[config.mk]
export PLATFORM = asap7
export DESIGN_NAME = synth_test_sequencer
export DESIGN_NICKNAME = d
export VERILOG_FILES = /design/src/rtl/synth_test_sequencer.sv
export SDC_FILE = /design/constraint.sdc
export NUM_CORES = 1
export LEC_CHECK = 0
export BUFFER_PORTS_ARGS = -buffer_cell BUFx4_ASAP7_75t_R
export CORE_ASPECT_RATIO = 0.8
export CORE_UTILIZATION = 35
export CORNER = WC
export DETAILED_ROUTE_END_ITERATION = 8
export PLACE_DENSITY = 0.63
export SYNTH_ARGS = -nofsm -noshare
export SYNTH_HDL_FRONTEND = slang
export SYNTH_SLANG_ARGS = --single-unit
[constraint.sdc]
# times in ps, capacitances in fF
create_clock -name clk -period 1250 [get_ports clk]
set_input_delay 62.5 -clock clk [delete_from_list [all_inputs] [get_ports clk]]
set_output_delay 62.5 -clock clk [all_outputs]
set_load 3 [all_outputs]
[src/rtl/synth_test_sequencer.sv]
// Sequencer that resets generated DUTs, fires each test_req in turn and collects results.
// Define SYNTH_TEST_SEQ_REPORT_EN to print per-test and final results and $finish on DONE.
module synth_test_sequencer #(
  parameter int unsigned NUM_TESTS   = 4,
  parameter int unsigned RESET_HOLD  = 6,
  parameter int unsigned START_DELAY = 100,
  parameter int unsigned TIMEOUT     = 200000000,
  parameter int unsigned CNT_W       = 32
) (
  input  logic                 clk,
  input  logic                 reset,
  input  logic                 start,
  output logic                 dut_reset,
  output logic [NUM_TESTS-1:0] test_req,
  input  logic [NUM_TESTS-1:0] test_busy,
  input  logic [NUM_TESTS-1:0] test_return,
  output logic [4:0]           cur_test,
  output logic                 running,
  output logic                 done,
  output logic                 pass,
  output logic [NUM_TESTS-1:0] fail_mask,
  output logic [NUM_TESTS-1:0] tmo_mask
);

  typedef enum logic [3:0] {
    S_IDLE,
    S_RST,
    S_SETTLE,
    S_REQ,
    S_GUARD,
    S_WAIT,
    S_RECOVER,
    S_NEXT,
    S_DONE
  } state_t;

  localparam logic [CNT_W-1:0] L_RH      = CNT_W'(RESET_HOLD);
  localparam logic [CNT_W-1:0] L_RH_LAST = CNT_W'(RESET_HOLD - 1);
  localparam logic [CNT_W-1:0] L_SD_LAST = CNT_W'(START_DELAY - 1);
  localparam logic [CNT_W-1:0] L_RC_LAST =
    CNT_W'(RESET_HOLD + START_DELAY - 1);
  localparam logic [CNT_W-1:0] L_TMO     = CNT_W'(TIMEOUT);
  localparam logic [CNT_W-1:0] L_CNT_ONE = CNT_W'(1);
  localparam logic [4:0]       L_LAST    = 5'(NUM_TESTS - 1);
  localparam logic [NUM_TESTS-1:0] L_ONE = NUM_TESTS'(1);

  state_t               r_state;
  state_t               w_state_nxt;
  logic [CNT_W-1:0]     r_cnt;
  logic [CNT_W-1:0]     w_cnt_nxt;
  logic [CNT_W-1:0]     w_cnt_inc;
  logic [4:0]           r_cur;
  logic [4:0]           w_cur_nxt;
  logic [NUM_TESTS-1:0] r_fail;
  logic [NUM_TESTS-1:0] w_fail_nxt;
  logic [NUM_TESTS-1:0] r_tmo;
  logic [NUM_TESTS-1:0] w_tmo_nxt;
  logic [NUM_TESTS-1:0] w_sel;
  logic                 w_busy;
  logic                 w_ret;

  assign w_sel     = L_ONE << r_cur;
  assign w_busy    = |(test_busy & w_sel);
  assign w_ret     = |(test_return & w_sel);
  // Saturating count: a hung DUT must never wrap back under TIMEOUT
  assign w_cnt_inc = (&r_cnt) ? r_cnt : r_cnt + L_CNT_ONE;

  always_ff @(posedge clk or negedge reset) begin
    if (!reset) begin
      r_state <= S_IDLE;
      r_cnt   <= '0;
      r_cur   <= '0;
      r_fail  <= '0;
      r_tmo   <= '0;
    end else begin
      r_state <= w_state_nxt;
      r_cnt   <= w_cnt_nxt;
      r_cur   <= w_cur_nxt;
      r_fail  <= w_fail_nxt;
      r_tmo   <= w_tmo_nxt;
    end
  end

  always_comb begin
    w_state_nxt = r_state;
    w_cnt_nxt   = w_cnt_inc;
    w_cur_nxt   = r_cur;
    w_fail_nxt  = r_fail;
    w_tmo_nxt   = r_tmo;
    unique case (r_state)
      S_IDLE, S_DONE: begin
        w_cnt_nxt = '0;
        if (start) begin
          w_state_nxt = S_RST;
          w_cur_nxt   = '0;
          w_fail_nxt  = '0;
          w_tmo_nxt   = '0;
        end
      end
      S_RST: begin
        if (r_cnt == L_RH_LAST) begin
          w_cnt_nxt   = '0;
          w_state_nxt = (START_DELAY == 0) ? S_REQ : S_SETTLE;
        end
      end
      S_SETTLE: begin
        if (r_cnt == L_SD_LAST) begin
          w_cnt_nxt   = '0;
          w_state_nxt = S_REQ;
        end
      end
      S_REQ: begin
        w_cnt_nxt   = '0;
        w_state_nxt = S_GUARD;
      end
      S_GUARD: begin
        if (r_cnt == L_CNT_ONE) w_state_nxt = S_WAIT;
      end
      S_WAIT: begin
        // Completion wins when busy drops on the TIMEOUT cycle itself
        if (!w_busy) begin
          w_fail_nxt  = (r_fail & ~w_sel) | (w_sel & {NUM_TESTS{~w_ret}});
          w_state_nxt = S_NEXT;
        end else if (r_cnt >= L_TMO) begin
          w_fail_nxt  = r_fail | w_sel;
          w_tmo_nxt   = r_tmo | w_sel;
          w_cnt_nxt   = '0;
          w_state_nxt = S_RECOVER;
        end
      end
      S_RECOVER: begin
        if (r_cnt == L_RC_LAST) w_state_nxt = S_NEXT;
      end
      S_NEXT: begin
        w_cnt_nxt = '0;
        if (r_cur == L_LAST) begin
          w_state_nxt = S_DONE;
        end else begin
          w_cur_nxt   = r_cur + 5'd1;
          w_state_nxt = S_REQ;
        end
      end
      default: w_state_nxt = S_IDLE;
    endcase
  end

  assign dut_reset = ~reset
                   | (r_state == S_RST)
                   | ((r_state == S_RECOVER) && (r_cnt < L_RH));
  assign test_req  = (r_state == S_REQ) ? w_sel : '0;
  assign cur_test  = r_cur;
  assign running   = (r_state != S_IDLE) && (r_state != S_DONE);
  assign done      = (r_state == S_DONE);
  assign pass      = done && ~|{r_fail, r_tmo};
  assign fail_mask = r_fail;
  assign tmo_mask  = r_tmo;

`ifdef SYNTH_TEST_SEQ_REPORT_EN
  always_ff @(posedge clk) begin
    if (reset && r_state == S_WAIT && w_state_nxt != S_WAIT) begin
      if (w_state_nxt == S_RECOVER)
        $display("test %0d: TIMEOUT", r_cur);
      else if (w_ret)
        $display("test %0d: SUCCESS", r_cur);
      else
        $display("test %0d: *** FAILURE ***", r_cur);
    end
    if (reset && r_state == S_NEXT && w_state_nxt == S_DONE) begin
      if (~|{w_fail_nxt, w_tmo_nxt})
        $display("%m: TEST SUCCESS");
      else
        $display("%m: TEST *** FAILURE ***");
      $finish;
    end
  end
`endif

endmodule

==> impl_metrics.prom, run 1 <==
# TYPE chip_impl_metric gauge
chip_impl_metric{name="setup-tns-final",unit="ps"} 0
chip_impl_metric{name="grt_first_pass_wirelength",unit="microns"} 1516
chip_impl_metric{name="power_density",unit="nW/um^2"} 849.3
chip_impl_metric{name="h-tree-depth",unit=""} 2
chip_impl_metric{name="synth_warnings",unit=""} 1
chip_impl_info{name="setup_repair_after_global_routing_missed_its_margin",value="false"} 1
chip_impl_metric{name="wl_m3",unit="microns"} 424
chip_impl_metric{name="die_width",unit="microns"} 14.97
chip_impl_metric{name="dp_hpwl",unit="microns"} 687.5
chip_impl_metric{name="clock-sinks",unit=""} 49
chip_impl_info{name="worst_path_dominant_cell_family",value="compound AO/OA/AOI/OAI gates"} 1
chip_impl_metric{name="cts.reportedPaths.clkPinSlew",unit="ps"} 39
chip_impl_metric{name="fp.dieArea",unit="sq um"} 185.2
chip_impl_metric{name="worst-r2r-setup-slack",unit="ps"} 606
chip_impl_metric{name="cts_inserted_buffers",unit=""} 5
chip_impl_metric{name="post_synth_and_or_nand_nor_area_fraction",unit="%"} 33.34
chip_impl_info{name="synth.top_cells.by_count",value="49 x DFFASRHQNx1_ASAP7_75t_R, 29 x AND3x1_ASAP7_75t_R, 25 x AND2x2_ASAP7_75t_R, 24 x OR3x1_ASAP7_75t_R, 24 x OR4x1_ASAP7_75t_R"} 1
chip_impl_metric{name="slew_headroom",unit="%"} 36.36
chip_impl_metric{name="place.port_buffers",unit=""} 31
chip_impl_metric{name="post_synthesis_share_of_cell_area_spent_on_full_adders_half_adders_and_majority_gates",unit="%"} 0
chip_impl_metric{name="share_seq_of_total_power",unit="%"} 48.9
chip_impl_info{name="nature_of_the_critical_path_endpoint",value="flop"} 1
chip_impl_metric{name="first_pass_iters",unit=""} 3
chip_impl_metric{name="post_route_cells_drive_above_1_share",unit="%"} 27.97
chip_impl_info{name="top_area_cells_in_the_synthesized_netlist",value="DFFASRHQNx1_ASAP7_75t_R 39%, AND3x1_ASAP7_75t_R 5.4%, OR4x1_ASAP7_75t_R 5.2%"} 1
chip_impl_metric{name="setup_viol",unit=""} 0
chip_impl_info{name="worstPathCellList",value="INVx2, OA211x2, OR3x1, AO222x2, OR3x1, BUFx2, OA211x2"} 1
chip_impl_metric{name="synth_xor_area_share",unit="%"} 4.427
chip_impl_metric{name="cts-resized-gates",unit=""} 0
chip_impl_metric{name="achievable_frequency",unit="GHz"} 1.553
chip_impl_metric{name="totalWireLength",unit="microns"} 940
chip_impl_metric{name="syn_avg_cell_area",unit="sq um"} 0.1393
chip_impl_info{name="setup.worst_path.class",value="reg -> reg"} 1
chip_impl_metric{name="timing.final.ws_setup",unit="ps"} 606.1
chip_impl_metric{name="placement_rows",unit=""} 38
chip_impl_metric{name="grt.overflow.total",unit=""} 0
chip_impl_metric{name="min_period_over_period",unit="%"} 51.51
chip_impl_metric{name="num_io_pins",unit=""} 32
chip_impl_info{name="synthMostInstantiatedCell",value="DFFASRHQNx1_ASAP7_75t_R"} 1
chip_impl_metric{name="syn-instance-count",unit=""} 338
chip_impl_metric{name="synth-compound-area-share",unit="%"} 15.63
chip_impl_metric{name="place_worst_setup_slack",unit="ps"} 623.7
chip_impl_metric{name="gp_congestion",unit=""} 0.5602
chip_impl_metric{name="report.final.slew_viol_count",unit=""} 0
chip_impl_metric{name="vias",unit=""} 3482
chip_impl_metric{name="insertion_delay",unit="ps"} 84
chip_impl_metric{name="power.share.combinational",unit="%"} 7.0
chip_impl_info{name="worst_setup_path_start_kind",value="flop"} 1
chip_impl_metric{name="detailedRoute.firstIterationViolations",unit=""} 78
chip_impl_metric{name="switch_share",unit="%"} 29.11
chip_impl_metric{name="route.m4.wl",unit="microns"} 75
chip_impl_metric{name="crit_path_max_cell_delay",unit="ps"} 151
chip_impl_metric{name="die_h",unit="microns"} 12.37
chip_impl_metric{name="route.layer.m2.wl",unit="microns"} 433
chip_impl_info{name="cts_tree",value="built"} 1
chip_impl_metric{name="p_int",unit="mW"} 0.03156
chip_impl_metric{name="number_of_global_route_vias_before_repair",unit=""} 2997
chip_impl_metric{name="grt_max_degree",unit=""} 33
chip_impl_metric{name="required",unit="ps"} 1329
chip_impl_metric{name="clockPowerShare",unit="%"} 44.1
chip_impl_metric{name="crit_buf_inv",unit=""} 2
chip_impl_metric{name="synth_cell_type_count",unit=""} 35
chip_impl_metric{name="hold_violations",unit=""} 0
chip_impl_metric{name="core",unit="sq um"} 132.4
chip_impl_metric{name="clk_path_buf_depth",unit=""} 2
chip_impl_info{name="worst_path_max_delay_cell",value="DFFASRHQNx1_ASAP7_75t_R"} 1
chip_impl_metric{name="synth_largest_type_area_fraction",unit="%"} 39.44
chip_impl_metric{name="max_cap_violations",unit=""} 0
chip_impl_metric{name="worst-slew-pin-transition",unit="ps"} 203.6
chip_impl_metric{name="worst_clock_skew",unit="ps"} 5.940
chip_impl_metric{name="cp_data_arrival_time",unit="ps"} 723
chip_impl_metric{name="drc",unit=""} 0
chip_impl_metric{name="antenna_cells_inserted",unit=""} 0
chip_impl_metric{name="share_of_the_yosys_chip_area_belonging_to_registers",unit="%"} 39.44
chip_impl_metric{name="ys_ff_latch",unit=""} 49
chip_impl_metric{name="drt-wirelength-per-cell",unit="microns"} 1.958
chip_impl_metric{name="synthesis_to_finish_area_growth",unit="%"} 13.56
chip_impl_metric{name="power_spent_charging_and_discharging_nets",unit="mW"} 0.01322
chip_impl_metric{name="globalRouteTotalUtil",unit="%"} 6.184
chip_impl_metric{name="initial_utilization",unit="%"} 35.56
chip_impl_metric{name="min_period",unit="ps"} 643.9
chip_impl_info{name="ys_dominant_reg_cell",value="DFFASRHQNx1_ASAP7_75t_R"} 1
chip_impl_info{name="yosysTopAreaCell",value="DFFASRHQNx1_ASAP7_75t_R"} 1
chip_impl_metric{name="syn_area",unit="sq um"} 47.09
chip_impl_metric{name="synth_async_sr_flop_share",unit="%"} 100.0
chip_impl_metric{name="path_max_fanout",unit=""} 32
chip_impl_metric{name="ir_worst_vdd",unit="V"} 0.0003494
chip_impl_info{name="root_buffer",value="BUFx4_ASAP7_75t_R"} 1
chip_impl_info{name="status",value="complete, no violations"} 1
chip_impl_metric{name="power.static_leakage",unit="nW"} 642.5
chip_impl_metric{name="detail_route.vias_per_cell",unit=""} 7.254
chip_impl_info{name="hold_path_class",value="in -> async"} 1
chip_impl_metric{name="ant_nets",unit=""} 0
chip_impl_metric{name="nets",unit=""} 414
chip_impl_info{name="main_combinational_cell_family_by_area_after_synthesis",value="simple AND/OR/NAND/NOR gates"} 1
-- logic make-up after synthesis --
group	after synthesis
flops	49
buf+inv	50
simple gates	164
xor+xnor	13
other cells	1
compound gates	61
-- sequential cells by signal (all words and copies together) (netlist names) --
signal / flops
r_cnt: 32
tmo_mask: 4
cur_test: 5
r_state: 4
fail_mask: 4
-- layer usage --
metal / vias up / share of wire (%) / track usage (%)
M6: 0 / 0 / 0
M4: 12 / 8.0 / 1.518
M7: - / 0 / 0
M2: 1984 / 46 / 16.76
M5: 0 / 0.74 / 0.8409
M3: 191 / 45 / 11.13
M1: 1295 / - / -
-- what timing repair did --
item	4_1_cts	5_1_grt
hold endpoints to repair	20	0
setup buffers	0	0
hold buffers	1	0
-- power groups by stage --
stage | logic, mW | registers, mW | clock network, mW
6_report | 0.00320 | 0.0222 | 0.0200
5_1_grt | 0.00341 | 0.0222 | 0.0217
4_1_cts | 0.00320 | 0.0222 | 0.0205
3_5_place_dp | 0.00314 | 0.0229 | 0
3_3_place_gp | 0.00313 | 0.0229 | 0
2_1_floorplan | 0.00154 | 0.0229 | 0
-- final timing paths --
check,startpoint,cells after the start,end
max in group asynchronous,reset,3,tmo_mask[0]
worst max register to register,cur_test[0],7,r_cnt[16]
worst max-delay path,cur_test[0],7,r_cnt[16]
worst min register to register,tmo_mask[2],1,tmo_mask[2]
min in group clk,start,3,tmo_mask[2]
worst min-delay path,reset,2,tmo_mask[1]
-- per-stage QoR --
stage / total power [mW] / util (%) / area [sq um] / hold slack (ps) / instances
detailed placement: 0.02607 / 39.70 / 52.58 / 84.37 / 471
global route: 0.04728 / 40.39 / 53.48 / 4.556 / 480
CTS: 0.04593 / 40.39 / 53.48 / 5.832 / 480
finish: 0.04542 / 40.39 / 53.48 / 4.136 / 480
global placement: 0.02606 / 39.70 / 52.58 / 83.60 / 471
floorplan: 0.02448 / - / 49.19 / 34.25 / 386
-- layout by cell type (no fill, tap or decap), types with 2 or more instances in the layout --
cell type,Yosys,layout
AO21x1_ASAP7_75t_R,5,5
OA211x2_ASAP7_75t_R,12,12
AOI21x1_ASAP7_75t_R,5,5
INVx2_ASAP7_75t_R,3,3
AND4x1_ASAP7_75t_R,14,14
INVx1_ASAP7_75t_R,23,23
NOR3x1_ASAP7_75t_R,2,2
XNOR2x2_ASAP7_75t_R,5,5
OAI22x1_ASAP7_75t_R,4,4
OR3x1_ASAP7_75t_R,24,24
AND2x2_ASAP7_75t_R,25,25
OA21x2_ASAP7_75t_R,5,5
NAND2x1_ASAP7_75t_R,17,17
AO22x1_ASAP7_75t_R,3,3
NAND3x1_ASAP7_75t_R,3,3
AND3x1_ASAP7_75t_R,29,29
OR4x1_ASAP7_75t_R,24,24
BUFx2_ASAP7_75t_R,11,4
BUFx4_ASAP7_75t_R,0,36
TIEHIx1_ASAP7_75t_R,1,49
AO32x1_ASAP7_75t_R,4,4
XOR2x2_ASAP7_75t_R,8,8
NOR2x1_ASAP7_75t_R,9,9
OR5x1_ASAP7_75t_R,5,5
OR2x2_ASAP7_75t_R,8,8
OAI21x1_ASAP7_75t_R,19,19
AND5x1_ASAP7_75t_R,3,3
DFFASRHQNx1_ASAP7_75t_R,49,49
-- final cells by class --
type / count / area (sq um)
Clock buffer: 7 / 0.7582
Clock inverter: 1 / 0.07290
Fill cell: 658 / 78.94
Inverter: 26 / 1.181
Multi-Input combinational cell: 238 / 25.15
Sequential cell: 49 / 18.57
Tap cell: 76 / 2.216
Tie cell: 49 / 2.143
Timing Repair Buffer: 34 / 3.383
Power figures use the tool's default switching activity.
==> inputs of run 2 (changes only) <==
--- a/config.mk
+++ b/config.mk
@@ -10,7 +10,7 @@
 export CORE_UTILIZATION = 35
 export CORNER = WC
 export DETAILED_ROUTE_END_ITERATION = 8
-export PLACE_DENSITY = 0.63
+export PLACE_DENSITY = 0.64
 export SYNTH_ARGS = -nofsm -noshare
 export SYNTH_HDL_FRONTEND = slang
 export SYNTH_SLANG_ARGS = --single-unit
==> constraint.sdc (replaced) <==
# times in ps, capacitances in fF
create_clock -name clk -period 520 [get_ports clk]
set_input_delay 26 -clock clk [delete_from_list [all_inputs] [get_ports clk]]
set_output_delay 26 -clock clk [all_outputs]
set_load 3 [all_outputs]
==> run 2 against run 1 <==
Against the previous run: clock skew up 0.14 ps; critical path depth increased by 1; critical path type unchanged; core utilization increased by 3.6 points; highest routed layer unchanged; largest cell class unchanged; sequential share of layout area decreased by 2.8 points; largest power group unchanged; via count increased by 3.6%; hold slack gained 6.0 ps; non-clock buffer count rose by 59; sequential power is 140% higher; fmax is 26% higher; routed wire length is 5.9% higher.
==> impl_metrics.prom, run 2 (synthesis gave the netlist of run 1 again) <==
# TYPE chip_impl_metric gauge
chip_impl_info{name="status",value="complete, no violations"} 1
chip_impl_metric{name="route.m4.wl",unit="microns"} 61
chip_impl_metric{name="crit_path_max_cell_delay",unit="ps"} 112
chip_impl_metric{name="route.layer.m2.wl",unit="microns"} 443
chip_impl_metric{name="number_of_global_route_vias_before_repair",unit=""} 3273
chip_impl_metric{name="clk_path_buf_depth",unit=""} 2
chip_impl_info{name="worstPathCellList",value="BUFx3, OR4x1, OR4x1, NOR3x2, BUFx6f, OR3x1, XOR2x2, AND2x2"} 1
chip_impl_metric{name="worst-slew-pin-transition",unit="ps"} 215.4
chip_impl_metric{name="worst_clock_skew",unit="ps"} 6.084
chip_impl_metric{name="hold_violations",unit=""} 0
chip_impl_metric{name="fp.dieArea",unit="sq um"} 185.2
chip_impl_metric{name="detail_route.vias_per_cell",unit=""} 6.692
chip_impl_metric{name="first_pass_iters",unit=""} 4
chip_impl_metric{name="drt-wirelength-per-cell",unit="microns"} 1.846
chip_impl_metric{name="antenna_cells_inserted",unit=""} 0
chip_impl_info{name="cts_tree",value="built"} 1
chip_impl_metric{name="insertion_delay",unit="ps"} 86
chip_impl_info{name="setup_repair_after_global_routing_missed_its_margin",value="true"} 1
chip_impl_metric{name="cts.reportedPaths.clkPinSlew",unit="ps"} 43
chip_impl_metric{name="drc",unit=""} 0
chip_impl_info{name="worst_path_max_delay_cell",value="DFFASRHQNx1_ASAP7_75t_R"} 1
chip_impl_metric{name="placement_rows",unit=""} 38
chip_impl_metric{name="dp_hpwl",unit="microns"} 753
chip_impl_metric{name="clock-sinks",unit=""} 49
chip_impl_metric{name="totalWireLength",unit="microns"} 995
chip_impl_metric{name="min_period",unit="ps"} 513.1
chip_impl_info{name="most-common-layout-cells",value="51 x BUFx2_ASAP7_75t_R, 49 x DFFASRHQNx1_ASAP7_75t_R, 49 x TIEHIx1_ASAP7_75t_R"} 1
chip_impl_info{name="hold_path_class",value="in -> async"} 1
chip_impl_metric{name="wl_m3",unit="microns"} 482
chip_impl_metric{name="cp_data_arrival_time",unit="ps"} 573
chip_impl_metric{name="grt_first_pass_wirelength",unit="microns"} 1568
chip_impl_metric{name="ant_nets",unit=""} 0
chip_impl_metric{name="fin_util",unit="%"} 43.98
chip_impl_metric{name="h-tree-depth",unit=""} 2
chip_impl_metric{name="grt.overflow.total",unit=""} 0
chip_impl_metric{name="setup_viol",unit=""} 0
chip_impl_info{name="root_buffer",value="BUFx4_ASAP7_75t_R"} 1
chip_impl_metric{name="slew_headroom",unit="%"} 32.69
chip_impl_metric{name="setup-tns-final",unit="ps"} 0
chip_impl_metric{name="initial_utilization",unit="%"} 35.56
chip_impl_info{name="nature_of_the_critical_path_endpoint",value="flop"} 1
chip_impl_info{name="largest_register_by_flop_count",value="r_cnt"} 1
chip_impl_info{name="critical_path.most_common_cell",value="OR4x1_ASAP7_75t_R"} 1
chip_impl_metric{name="globalRouteTotalUtil",unit="%"} 6.448
chip_impl_metric{name="nets",unit=""} 473
chip_impl_metric{name="ir_worst_vdd",unit="V"} 0.0009683
chip_impl_metric{name="cts_inserted_buffers",unit=""} 5
chip_impl_metric{name="num_io_pins",unit=""} 32
chip_impl_metric{name="place.port_buffers",unit=""} 31
chip_impl_metric{name="die_width",unit="microns"} 14.97
chip_impl_info{name="setup.worst_path.class",value="reg -> reg"} 1
chip_impl_metric{name="detailedRoute.firstIterationViolations",unit=""} 101
chip_impl_metric{name="power.static_leakage",unit="nW"} 759.7
chip_impl_metric{name="flip_flop_count_of_the_largest_register_after_layout",unit=""} 32
chip_impl_metric{name="required",unit="ps"} 579
chip_impl_metric{name="max_cap_violations",unit=""} 0
chip_impl_info{name="final_common_cell",value="BUFx2_ASAP7_75t_R"} 1
chip_impl_metric{name="achievable_frequency",unit="GHz"} 1.949
chip_impl_metric{name="core",unit="sq um"} 132.4
chip_impl_metric{name="synthesis_to_finish_area_growth",unit="%"} 23.65
chip_impl_metric{name="post_route_cells_drive_above_1_share",unit="%"} 37.58
chip_impl_metric{name="grt_max_degree",unit=""} 31
chip_impl_info{name="worst_setup_path_start_kind",value="flop"} 1
chip_impl_metric{name="report.final.slew_viol_count",unit=""} 0
chip_impl_metric{name="gp_congestion",unit=""} 0.5875
chip_impl_metric{name="power_density",unit="nW/um^2"} 1930
chip_impl_metric{name="vias",unit=""} 3607
chip_impl_metric{name="min_period_over_period",unit="%"} 98.67
chip_impl_metric{name="path_max_fanout",unit=""} 5
chip_impl_metric{name="die_h",unit="microns"} 12.37
run 2: cell types whose count changed in the layout (fill, tap and decap cells not counted), sizes merged:
| cell | change |
|---|---|
| BUF | +58 |
| INV | +1 |
run 2: what timing repair did:
item	4_1_cts	5_1_grt
setup buffers	1	9
resized for setup	1	7
pin swaps	3	9
setup endpoints to repair	2	20
hold endpoints to repair	20	0
hold buffers	3	0
run 2: layout make-up:
class / count / area, sq um
multi-input combinational: 238 / 25.30
inverter: 26 / 1.181
fill: 695 / 74.18
tap: 76 / 2.216
timing repair buffer: 93 / 7.902
sequential: 49 / 18.57
clock inverter: 2 / 0.2041
tie: 49 / 2.143
clock buffer: 6 / 0.7144
run 2: routing by layer:
metal,share of wire (%),vias to the layer above,GRT usage (%)
M1,-,1412,-
M5,0.70,0,0.8636
M6,0,0,0
M4,6.1,13,1.582
M2,45,2037,15.88
M7,0,-,0
M3,48,145,13.01
run 2: worst paths after layout:
kind / from / endpoint / slack [ps] / depth (start not counted)
worst max-delay path: r_cnt[19] / r_cnt[6] / 7 / 8
worst min-delay path: reset / tmo_mask[1] / 10 / 3
worst max register to register: r_cnt[19] / r_cnt[6] / 7 / 8
worst min register to register: tmo_mask[2] / tmo_mask[2] / 88 / 1
max in group asynchronous: reset / r_cnt[28] / 431 / 3
min in group clk: start / cur_test[4] / 22 / 5
run 2: worst max-delay path: cells and delay by family, from the launching register on:
family,cells,cell delay (ps)
XOR/XNOR,1,40
buffers and inverters,2,78
flip-flops,1,112
AND/OR/NAND/NOR,5,257
run 2: through the flow:
| stage | hold slack [ps] | setup WS [ps] | power [mW] | cells | cell area, sq um |
|---|---|---|---|---|---|
| after floorplan | -2.248 | -3.762 | 0.05800 | 386 | 49.19 |
| after global placement | 44.78 | 3.764 | 0.06182 | 518 | 56.06 |
| after detailed placement | 44.80 | -2.349 | 0.06184 | 518 | 56.06 |
| after CTS | 13.80 | 1.625 | 0.1141 | 530 | 57.30 |
| after global routing | 14.92 | -1.406 | 0.1167 | 539 | 58.23 |
| final | 10.09 | 6.938 | 0.1124 | 539 | 58.23 |
run 2: power breakdown:
group / internal (mW) / switching, mW
sequential: 0.0531 / 0
clock: 0.0220 / 0.0300
combinational: 0.00211 / 0.00454
total: 0.0771 / 0.0345
==> inputs of run 3 (changes only) <==
--- a/config.mk
+++ b/config.mk
@@ -5,11 +5,13 @@
 export SDC_FILE = /design/constraint.sdc
 export NUM_CORES = 1
 export LEC_CHECK = 0
+export ABC_AREA = 1
 export BUFFER_PORTS_ARGS = -buffer_cell BUFx4_ASAP7_75t_R
 export CORE_ASPECT_RATIO = 0.8
 export CORE_UTILIZATION = 35
 export CORNER = WC
 export DETAILED_ROUTE_END_ITERATION = 8
+export GPL_ROUTABILITY_DRIVEN = 0
 export PLACE_DENSITY = 0.64
 export SYNTH_ARGS = -nofsm -noshare
 export SYNTH_HDL_FRONTEND = slang
==> run 3 against run 2 <==
Against the previous run: routed wire length rose by 9.4%; global-route usage decreased by 0.11 points; critical endpoint is now tmo_mask[0]; clock-buffer cell count is the same; clock power shrank 6.7%; critical path type unchanged; clock skew up 0.22 ps; final area rose by 15%; flip-flop and latch count is the same; sequential power rose by 61%.
==> impl_metrics.prom, run 3 <==
# TYPE chip_impl_metric gauge
chip_impl_info{name="root_buffer",value="BUFx4_ASAP7_75t_R"} 1
chip_impl_metric{name="power_density",unit="nW/um^2"} 6031
chip_impl_info{name="largest_register_by_flop_count",value="r_cnt"} 1
chip_impl_info{name="top_area_cells_in_the_synthesized_netlist",value="DFFASRHQNx1_ASAP7_75t_R 33%, NOR2x1_ASAP7_75t_R 12%, NAND2x1_ASAP7_75t_R 9.5%"} 1
chip_impl_metric{name="report.final.slew_viol_count",unit=""} 0
chip_impl_metric{name="first_pass_iters",unit=""} 4
chip_impl_metric{name="core",unit="sq um"} 157.2
chip_impl_metric{name="drt-wirelength-per-cell",unit="microns"} 1.673
chip_impl_metric{name="switch_share",unit="%"} 51.76
chip_impl_info{name="status",value="complete, no violations"} 1
chip_impl_info{name="setup.worst_path.class",value="reg -> reg"} 1
chip_impl_metric{name="syn_area",unit="sq um"} 57.01
chip_impl_metric{name="detailedRoute.firstIterationViolations",unit=""} 79
chip_impl_metric{name="ys_ff_latch",unit=""} 49
chip_impl_metric{name="ir_worst_vdd",unit="V"} 0.001939
chip_impl_metric{name="timing.final.ws_setup",unit="ps"} 20.28
chip_impl_metric{name="vias",unit=""} 4069
chip_impl_metric{name="cts.reportedPaths.clkPinSlew",unit="ps"} 41
chip_impl_metric{name="share_seq_of_total_power",unit="%"} 21.1
chip_impl_metric{name="setup_viol",unit=""} 0
chip_impl_metric{name="synth_async_sr_flop_share",unit="%"} 100.0
chip_impl_info{name="synthMostInstantiatedCell",value="NOR2x1_ASAP7_75t_R"} 1
chip_impl_metric{name="place_worst_setup_slack",unit="ps"} 17.28
chip_impl_metric{name="insertion_delay",unit="ps"} 86
chip_impl_metric{name="num_io_pins",unit=""} 32
chip_impl_metric{name="grt.overflow.total",unit=""} 0
chip_impl_metric{name="min_period",unit="ps"} 499.7
chip_impl_metric{name="worst_clock_skew",unit="ps"} 6.303
chip_impl_metric{name="antenna_cells_inserted",unit=""} 0
chip_impl_metric{name="slew_headroom",unit="%"} 31.97
chip_impl_metric{name="crit_buf_inv",unit=""} 1
chip_impl_metric{name="clk_path_buf_depth",unit=""} 2
chip_impl_metric{name="syn_avg_cell_area",unit="sq um"} 0.1261
chip_impl_info{name="yosysTopAreaCell",value="DFFASRHQNx1_ASAP7_75t_R"} 1
chip_impl_metric{name="achievable_frequency",unit="GHz"} 2.001
chip_impl_metric{name="grt_max_degree",unit=""} 33
chip_impl_metric{name="synthesis_to_finish_area_growth",unit="%"} 17.83
chip_impl_metric{name="synth_warnings",unit=""} 1
chip_impl_metric{name="die_width",unit="microns"} 16.27
chip_impl_info{name="worst_setup_path_start_kind",value="flop"} 1
chip_impl_info{name="worst_path_dominant_cell_family",value="simple AND/OR/NAND/NOR gates"} 1
chip_impl_metric{name="share_of_the_yosys_chip_area_belonging_to_registers",unit="%"} 32.58
chip_impl_metric{name="hold_violations",unit=""} 0
chip_impl_info{name="most-common-layout-cells",value="81 x NOR2x1_ASAP7_75t_R, 62 x NAND2x1_ASAP7_75t_R, 56 x INVx1_ASAP7_75t_R"} 1
chip_impl_metric{name="min_period_over_period",unit="%"} 96.10
chip_impl_metric{name="worst-slew-pin-transition",unit="ps"} 217.7
chip_impl_metric{name="max_cap_violations",unit=""} 0
chip_impl_metric{name="ant_nets",unit=""} 0
chip_impl_metric{name="globalRouteTotalUtil",unit="%"} 6.343
chip_impl_metric{name="power.static_leakage",unit="nW"} 785.3
chip_impl_info{name="hold_path_class",value="in -> reg"} 1
chip_impl_metric{name="fp.dieArea",unit="sq um"} 218.2
chip_impl_metric{name="p_int",unit="mW"} 0.1946
chip_impl_info{name="nature_of_the_critical_path_endpoint",value="flop"} 1
chip_impl_metric{name="cp_data_arrival_time",unit="ps"} 556
chip_impl_metric{name="clockPowerShare",unit="%"} 12.0
chip_impl_metric{name="synth_cell_type_count",unit=""} 37
chip_impl_info{name="ys_dominant_reg_cell",value="DFFASRHQNx1_ASAP7_75t_R"} 1
chip_impl_metric{name="die_h",unit="microns"} 13.41
chip_impl_info{name="synth.top_cells.by_count",value="81 x NOR2x1_ASAP7_75t_R, 62 x NAND2x1_ASAP7_75t_R, 56 x INVx1_ASAP7_75t_R, 49 x DFFASRHQNx1_ASAP7_75t_R"} 1
chip_impl_metric{name="initial_utilization",unit="%"} 36.26
chip_impl_metric{name="place.port_buffers",unit=""} 31
chip_impl_metric{name="layout.area.seq",unit="sq um"} 18.57
chip_impl_metric{name="flip_flop_count_of_the_largest_register_after_layout",unit=""} 32
chip_impl_metric{name="multi_input_comb_area",unit="sq um"} 34.09
chip_impl_metric{name="setup-tns-final",unit="ps"} 0
chip_impl_metric{name="dp_hpwl",unit="microns"} 868.5
chip_impl_metric{name="totalWireLength",unit="microns"} 1089
chip_impl_metric{name="h-tree-depth",unit=""} 2
chip_impl_info{name="worstPathCellList",value="NOR2x1, AND3x1, NOR2x2, NAND3x1, NAND2x2, BUFx2, OR2x2, OAI21x1"} 1
chip_impl_metric{name="clock-sinks",unit=""} 49
chip_impl_metric{name="synth_largest_type_area_fraction",unit="%"} 32.58
chip_impl_info{name="final_common_cell",value="NOR2x1_ASAP7_75t_R"} 1
chip_impl_info{name="setup_repair_after_global_routing_missed_its_margin",value="false"} 1
chip_impl_metric{name="power_spent_charging_and_discharging_nets",unit="mW"} 0.2097
chip_impl_metric{name="placement_rows",unit=""} 41
chip_impl_metric{name="cts_inserted_buffers",unit=""} 5
chip_impl_metric{name="drc",unit=""} 0
chip_impl_metric{name="detail_route.vias_per_cell",unit=""} 6.250
chip_impl_metric{name="number_of_global_route_vias_before_repair",unit=""} 3815
chip_impl_metric{name="final.fill_count",unit=""} 822
chip_impl_metric{name="post_route_cells_drive_above_1_share",unit="%"} 28.82
chip_impl_metric{name="syn-instance-count",unit=""} 452
chip_impl_metric{name="path_max_fanout",unit=""} 8
chip_impl_info{name="cts_tree",value="built"} 1
chip_impl_metric{name="required",unit="ps"} 576
chip_impl_metric{name="crit_path_max_cell_delay",unit="ps"} 146
chip_impl_metric{name="cts-resized-gates",unit=""} 0
chip_impl_metric{name="power.share.combinational",unit="%"} 66.9
chip_impl_metric{name="grt_first_pass_wirelength",unit="microns"} 1797
chip_impl_info{name="worst_path_max_delay_cell",value="DFFASRHQNx1_ASAP7_75t_R"} 1
chip_impl_metric{name="nets",unit=""} 580
run 3: cell count changes after synthesis, sizes merged, moves of 8 or more:
cell	change
AO21	+9
OR4	-22
NAND3	+9
AND4	-11
INV	+38
OA21	+8
OA211	-11
OAI21	+11
AND3	-8
NAND2	+51
AOI21	+9
BUF	-16
NOR2	+79
OR3	-20
run 3: stage by stage:
step / cells / utilization, % / hold slack [ps] / instance area, sq um / power [mW]
2_1_floorplan: 500 / - / -2.248 / 59.11 / 0.3285
3_3_place_gp: 626 / 41.36 / 43.25 / 65.03 / 0.3553
3_5_place_dp: 626 / 41.36 / 43.21 / 65.03 / 0.3569
4_1_cts: 635 / 41.95 / 1.467 / 65.96 / 0.4057
5_1_grt: 651 / 42.72 / 0.8717 / 67.17 / 0.4255
6_report: 651 / 42.72 / 3.809 / 67.17 / 0.4051
run 3: layer usage:
metal | GRT usage (%) | vias up | routed length, microns
M1 | - | 1603 | -
M2 | 15.77 | 2268 | 470
M3 | 12.01 | 160 | 517
M4 | 1.013 | 38 | 64
M5 | 2.290 | 0 | 38
M6 | 0 | 0 | 0
M7 | 0 | - | 0
run 3: area by class of cell:
| class | instances | share of cell area, % |
|---|---|---|
| multi-input combinational | 330 | 50.75 |
| sequential | 49 | 27.65 |
| timing repair buffer | 70 | 9.138 |
| inverter | 64 | 4.537 |
| tap | 82 | 3.560 |
| tie | 49 | 3.191 |
| clock buffer | 6 | 1.064 |
| clock inverter | 1 | 0.1085 |
run 3: logic make-up (layout without fill, tap and decap cells):
| group | count (synthesis) | count (layout) | share of synthesized area (%) |
|---|---|---|---|
| other | 1 | 49 | 0.07673 |
| XOR/XNOR | 14 | 14 | 3.939 |
| AO/OA/AOI/OAI | 79 | 79 | 15.52 |
| buffers and inverters | 72 | 141 | 7.545 |
| AND/OR/NAND/NOR | 237 | 237 | 40.33 |
| flip-flops | 49 | 49 | 32.58 |
run 3: worst register-to-register path, delay by kind of cell, from the launching register on:
family / cells / stage delay, ps
AND/OR/NAND/NOR: 6 / 250
flip-flops: 1 / 146
buffers and inverters: 1 / 52
AO/OA/AOI/OAI: 1 / 22
run 3: final timing paths:
check,slack [ps],end,depth (start not counted),from
max in group asynchronous,433,r_cnt[14],3,reset
worst min-delay path,4,cur_test[2],4,start
worst min register to register,106,cur_test[3],1,cur_test[3]
worst max register to register,20,tmo_mask[0],8,cur_test[1]
worst max-delay path,20,tmo_mask[0],8,cur_test[1]
min in group asynchronous,9,fail_mask[2],3,reset
run 3: power groups by stage:
stage                     registers (mW)  logic [mW]  clock network [mW]
after floorplan                   0.0878       0.241                   0
after detailed placement          0.0889       0.268                   0
after global routing              0.0865       0.286              0.0533
final                             0.0856       0.271              0.0484
after CTS                         0.0869       0.269              0.0499
after global placement            0.0885       0.267                   0
run 3: timing repair:
item	in CTS	in global routing
setup endpoints to repair	0	9
setup buffers	0	16
endpoints found under the hold margin	17	0
hold buffers	2	0
